## src/rtl/seq_add_sub.sv

```systemverilog
// Slice-serial adder/subtractor: WIDTH-bit add or subtract carried out SLICE bits
// per clock, with start/busy/done handshake and signed-overflow detection.
module seq_add_sub #(
    parameter int WIDTH = 16,
    parameter int SLICE = 4
) (
    input  logic             i_clk,
    input  logic             i_reset,
    input  logic             i_start,
    input  logic             i_mode,
    input  logic             i_c,
    input  logic [WIDTH-1:0] i_a,
    input  logic [WIDTH-1:0] i_b,
    output logic [WIDTH-1:0] o_sum,
    output logic             o_c,
    output logic             o_ovf,
    output logic             o_busy,
    output logic             o_done,
    output logic             o_state
);

    localparam int N  = WIDTH / SLICE;
    localparam int KW = (N > 1) ? $clog2(N) : 1;
    localparam logic [KW-1:0] K_LAST = KW'(N - 1);

    typedef enum logic {
        ST_IDLE = 1'b0,
        ST_RUN  = 1'b1
    } state_t;

    state_t           state_q, state_d;
    logic [WIDTH-1:0] a_q, a_d;
    logic [WIDTH-1:0] b_q, b_d;
    logic [WIDTH-1:0] acc_q, acc_d;
    logic [WIDTH-1:0] sum_q, sum_d;
    logic             carry_q, carry_d;
    logic [KW-1:0]    k_q, k_d;
    logic             c_q, c_d;
    logic             ovf_q, ovf_d;
    logic             done_q, done_d;
    logic [SLICE:0]   slice_res;
    int               base;

    assign base = int'(k_q) * SLICE;

    // Handshake: a request is taken when i_start is high at an edge while o_busy
    // is low; o_done pulses for one cycle on the edge o_busy falls, and the result
    // outputs are only ever written on that same edge (or cleared by reset).
    always_comb begin
        state_d   = state_q;
        a_d       = a_q;
        b_d       = b_q;
        acc_d     = acc_q;
        sum_d     = sum_q;
        carry_d   = carry_q;
        k_d       = k_q;
        c_d       = c_q;
        ovf_d     = ovf_q;
        done_d    = 1'b0;
        slice_res = {1'b0, a_q[base +: SLICE]} + {1'b0, b_q[base +: SLICE]}
                  + {{SLICE{1'b0}}, carry_q};

        case (state_q)
            ST_IDLE: begin
                if (i_start) begin
                    a_d     = i_a;
                    // Subtract is a + ~b + 1, so the carry-in supplies the +1.
                    b_d     = i_mode ? ~i_b : i_b;
                    carry_d = i_mode ? 1'b1 : i_c;
                    k_d     = '0;
                    acc_d   = '0;
                    state_d = ST_RUN;
                end
            end
            ST_RUN: begin
                acc_d[base +: SLICE] = slice_res[SLICE-1:0];
                carry_d              = slice_res[SLICE];
                if (k_q == K_LAST) begin
                    sum_d   = acc_d;
                    c_d     = slice_res[SLICE];
                    ovf_d   = (a_q[WIDTH-1] == b_q[WIDTH-1]) && (acc_d[WIDTH-1] != a_q[WIDTH-1]);
                    done_d  = 1'b1;
                    k_d     = '0;
                    state_d = ST_IDLE;
                end else begin
                    k_d = k_q + 1'b1;
                end
            end
            default: state_d = ST_IDLE;
        endcase
    end

    always_ff @(posedge i_clk) begin
        if (i_reset) begin
            state_q <= ST_IDLE;
            a_q     <= '0;
            b_q     <= '0;
            acc_q   <= '0;
            sum_q   <= '0;
            carry_q <= 1'b0;
            k_q     <= '0;
            c_q     <= 1'b0;
            ovf_q   <= 1'b0;
            done_q  <= 1'b0;
        end else begin
            state_q <= state_d;
            a_q     <= a_d;
            b_q     <= b_d;
            acc_q   <= acc_d;
            sum_q   <= sum_d;
            carry_q <= carry_d;
            k_q     <= k_d;
            c_q     <= c_d;
            ovf_q   <= ovf_d;
            done_q  <= done_d;
        end
    end

    assign o_sum   = sum_q;
    assign o_c     = c_q;
    assign o_ovf   = ovf_q;
    assign o_busy  = (state_q == ST_RUN);
    assign o_done  = done_q;
    assign o_state = state_q;

endmodule

```

## config.mk

```make
export PLATFORM = asap7
export DESIGN_NAME = seq_add_sub
export DESIGN_NICKNAME = d
export VERILOG_FILES = /design/src/rtl/seq_add_sub.sv
export SDC_FILE = /design/constraint.sdc
export NUM_CORES = 1
export LEC_CHECK = 0
export BUFFER_PORTS_ARGS = -buffer_cell BUFx2_ASAP7_75t_R
export CORE_ASPECT_RATIO = 1.25
export CORE_MARGIN = 1
export CORE_UTILIZATION = 29
export CORNER = BC
export CTS_CLUSTER_DIAMETER = 8
export DETAILED_ROUTE_END_ITERATION = 10
export HOLD_SLACK_MARGIN = 12.0
export PLACE_DENSITY_LB_ADDON = 0.3
export SLEW_MARGIN = 20
export SYNTH_ARGS = -nofsm -noshare
export SYNTH_HDL_FRONTEND = slang
export SYNTH_SLANG_ARGS = --single-unit
export TNS_END_PERCENT = 10
```

## constraint.sdc

```tcl
# times in ps, capacitances in fF
create_clock -name i_clk -period 580 [get_ports i_clk]
set_input_delay 116 -clock i_clk [delete_from_list [all_inputs] [get_ports i_clk]]
set_output_delay 116 -clock i_clk [all_outputs]
set_load 2 [all_outputs]
```

==> results by group <==
Setup path
  – RR Startpoint: k_q[0]
  – Worst reg2reg path depth: 13
  – CP max FO: 20
  – Reg-to-reg setup timing slack: 145 ps
  – Setup crit start kind: flip-flop
  – WS Path Type: reg -> reg
  – Reg2reg end: o_ovf
  – Data required time at the worst endpoint: 627 ps
  – Crit path DAT: slightly below 500 ps
  – Crit end category: flip-flop

Yosys
  – Simple-gate share of the synthesized area: 0.197
  – Primary FF master, synth: DFFHQNx1
  – Sequential share of the synthesized area: 0.395
  – Synth unique cells: 26
  – Xor/xnor share of the synthesized area: 0.0580
  – Syn. warnings: 1
  – Total nets after synthesis: 434
  – Syn Std Cell Area: 50.2 µm²
  – Post-synthesis area per instance: 0.128 µm²
  – Adder-cell area share of the yosys netlist: 0.0148
  – Compound-cell area share of the yosys netlist: 0.241
  – Largest family of logic cells by synthesized area: compound AO/OA/AOI/OAI gates
  – Asr flop ratio synth: 0
  – Yosys reg bits: 68
  – Syn Inst Count: 394

Worst hold path
  – Hold wc startpoint: acc_q[2]
  – Hold WC Path Type: reg -> reg
  – Worst hold stages: 2
  – Worst Hold End: acc_q[2]

Global routing
  – Congestion Overflow GR: 0
  – Global-route wire length before repair: about 1.5 mm
  – Largest net degree at the start of global routing: between 60 and 70
  – GRT Overall Usage: 0.0512
  – Vias in the first global route: 3070

Placement
  – Post-DP HPWL: 674 µm
  – Placed Area: 55.0 µm²
  – Gpl congestion: 0.529
  – IO Port Bufs: between 50 and 60
  – Pre-CTS setup slack: 145 ps

Drt
  – Drt initial violations: 88
  – Drt pass-1 iters: 3
  – Via count: 3253
  – Antenna Nets Post-Route: 0
  – Vias per cell: 5.98
  – Routed length per instance: 1.69 µm
  – Final wirelength: 922 µm
  – Residual DRC count: 0

Die
  – Die span in x: 13.8 µm
  – Boundary Pins: between 50 and 60
  – Row cnt: 54
  – Die Ht: 16.7 µm
  – Core Footprint: 171 µm²
  – Initial Utilization: 0.294
  – Die ar.: around 230 µm²

Clock network
  – Worst-Skew Late Latency: 48 ps
  – # hold bufs at CTS: 0
  – Clock sinks: 68
  – CTS H-tree depth: 3
  – CTS tree: done
  – Longest Clk Path Bufs: 2
  – Clk slew on worst S/H paths: 18 ps
  – Number of CTS-inserted buffers: 9
  – Root Driver: BUFx4
  – Setup bufs post-CTS: 0
  – Resized cells post-CTS: 0

Pwr
  – Power Dens Cells: 7220 mW/mm²
  – Post-route total power: 414 µW
  – Peak VDD IR: 1.50 mV
  – Leak: 37.7 nW

Finish
  – Final core area utilization: 0.336
  – Nets: 471
  – Ant. Diodes: 0
  – P&R area growth vs syn: 14.2%
  – Design Area, Final: about 57 µm²
  – Share of layout cells above drive strength 1: 0.443
  – # fillers: ~820

Timing
  – Fin. Hold Viols: 0
  – Fmax: between 2 and 2.5 GHz
  – Final period utilization: 0.750
  – Worst Max-Slew Pin Slew: 252 ps
  – RSZ-0062 raised after global routing: false
  – Slew margin rel.: 0.212
  – Final worst path period need: 435 ps
  – Final setup margin: 145 ps
  – Final setup violation count: 0
  – Max-slew violation count: 0
  – Clock Skew: 3.45 ps
  – Accumulated negative setup slack: 0 ps

Job
  – Max-cap viol count: 0

Status
  – Status: finished clean
==> metal layers <==
| metal | part of all wire | wire length [µm] | track usage | vias up |
|---|---|---|---|---|
| M7 | 0 | 0 | 0 | - |
| M2 | 0.42 | 386 | 0.114 | 1713 |
| M3 | 0.47 | 429 | 0.0931 | 134 |
| M1 | - | - | - | 1371 |
| M5 | 0.051 | 47 | 0.0254 | 0 |
| M6 | 0 | 0 | 0 | 0 |
| M4 | 0.064 | 59 | 0.0194 | 35 |
==> synth_stat cells, types with 2 or more instances <==
cell | number | area, µm²
FAx1 | 3 | 0.612
OR2x2 | 6 | 0.525
OR3x1 | 11 | 0.962
OAI21x1 | 6 | 0.700
AND2x2 | 6 | 0.525
AO21x1 | 19 | 1.66
INVx1 | 45 | 1.97
AND3x1 | 16 | 1.40
XOR2x2 | 16 | 2.57
BUFx2 | 28 | 2.04
XNOR2x1 | 2 | 0.350
OA211x2 | 60 | 7.00
BUFx3 | 4 | 0.350
NOR2x2 | 2 | 0.292
DFFHQNx1 | 68 | 19.8
OA21x2 | 23 | 2.35
NOR2x1 | 11 | 0.962
NAND2x1 | 60 | 5.25
==> layout make-up <==
cell class,instances,area [µm²],share of cell area
Clock inverter,4,0.350,0.00610
Tap cell,108,3.15,0.0549
Inverter,47,2.10,0.0366
Multi-Input combinational cell,245,25.7,0.448
Sequential cell,68,19.8,0.346
Clock buffer,12,1.55,0.0269
Timing Repair Buffer,60,4.68,0.0816
==> power breakdown <==
group / internal (mW) / switching, mW
Combinational: 0.0411 / 0.0348
Sequential: 0.188 / 0.0103
Clock: 0.0707 / 0.0696
==> through the flow <==
stage               hold WS, ps  std cells
floorplan                  42.7        394
global placement           43.8        526
detailed placement         45.1        526
CTS                        45.3        542
global route               47.2        544
finish                     45.0        544
==> worst max path at each step <==
stage,startpoint,end
6_report,k_q[0],o_ovf
5_1_grt,k_q[0],o_ovf
4_1_cts,k_q[0],o_ovf
3_5_place_dp,k_q[0],o_ovf
3_3_place_gp,k_q[0],o_ovf
2_1_floorplan,k_q[1],o_ovf
==> worst max-delay path: stages, from the launching register on <==
cell and delay (ps):
DFFHQNx1 84, INVx2 39, OA211x2 41, AO21x1 21
FAx1 30, MAJx2 25, AO21x1 13, OAI21x1 10
FAx1 76, AND3x1 27, AO21x1 20, AND3x1 15
AO21x1 15, AO21x1 14
==> registers in the layout (all words and copies together), names as in the netlist <==
| name | count |
|---|---|
| o_c | 1 |
| o_busy | 1 |
| acc_q | 13 |
| a_q | 16 |
| carry_q | 1 |
| o_done | 1 |
| o_sum | 16 |
| k_q | 2 |
| o_ovf | 1 |
| b_q | 16 |
==> cell families (layout without fill, tap and decap cells) <==
family                   after synthesis  after routing
adder cells (fa/ha/maj)                4              4
buffers and inverters                 81            123
AO/OA/AOI/OAI                        111            111
XOR/XNOR                              18             18
AND/OR/NAND/NOR                      112            112
flip-flops                            68             68
==> cells in the final DEF (no fill, tap or decap), drive strengths merged, types with 2 or more instances in the layout <==
cell type / count
INV: 51
OA211: 60
OR3: 11
XOR2: 16
OAI21: 6
AND2: 6
NOR2: 13
OR2: 6
NAND2: 60
AND3: 16
AO21: 19
OA21: 23
FA: 3
XNOR2: 2
DFFHQN: 68
BUF: 72
Note: power is estimated with default switching activity, not from simulation.
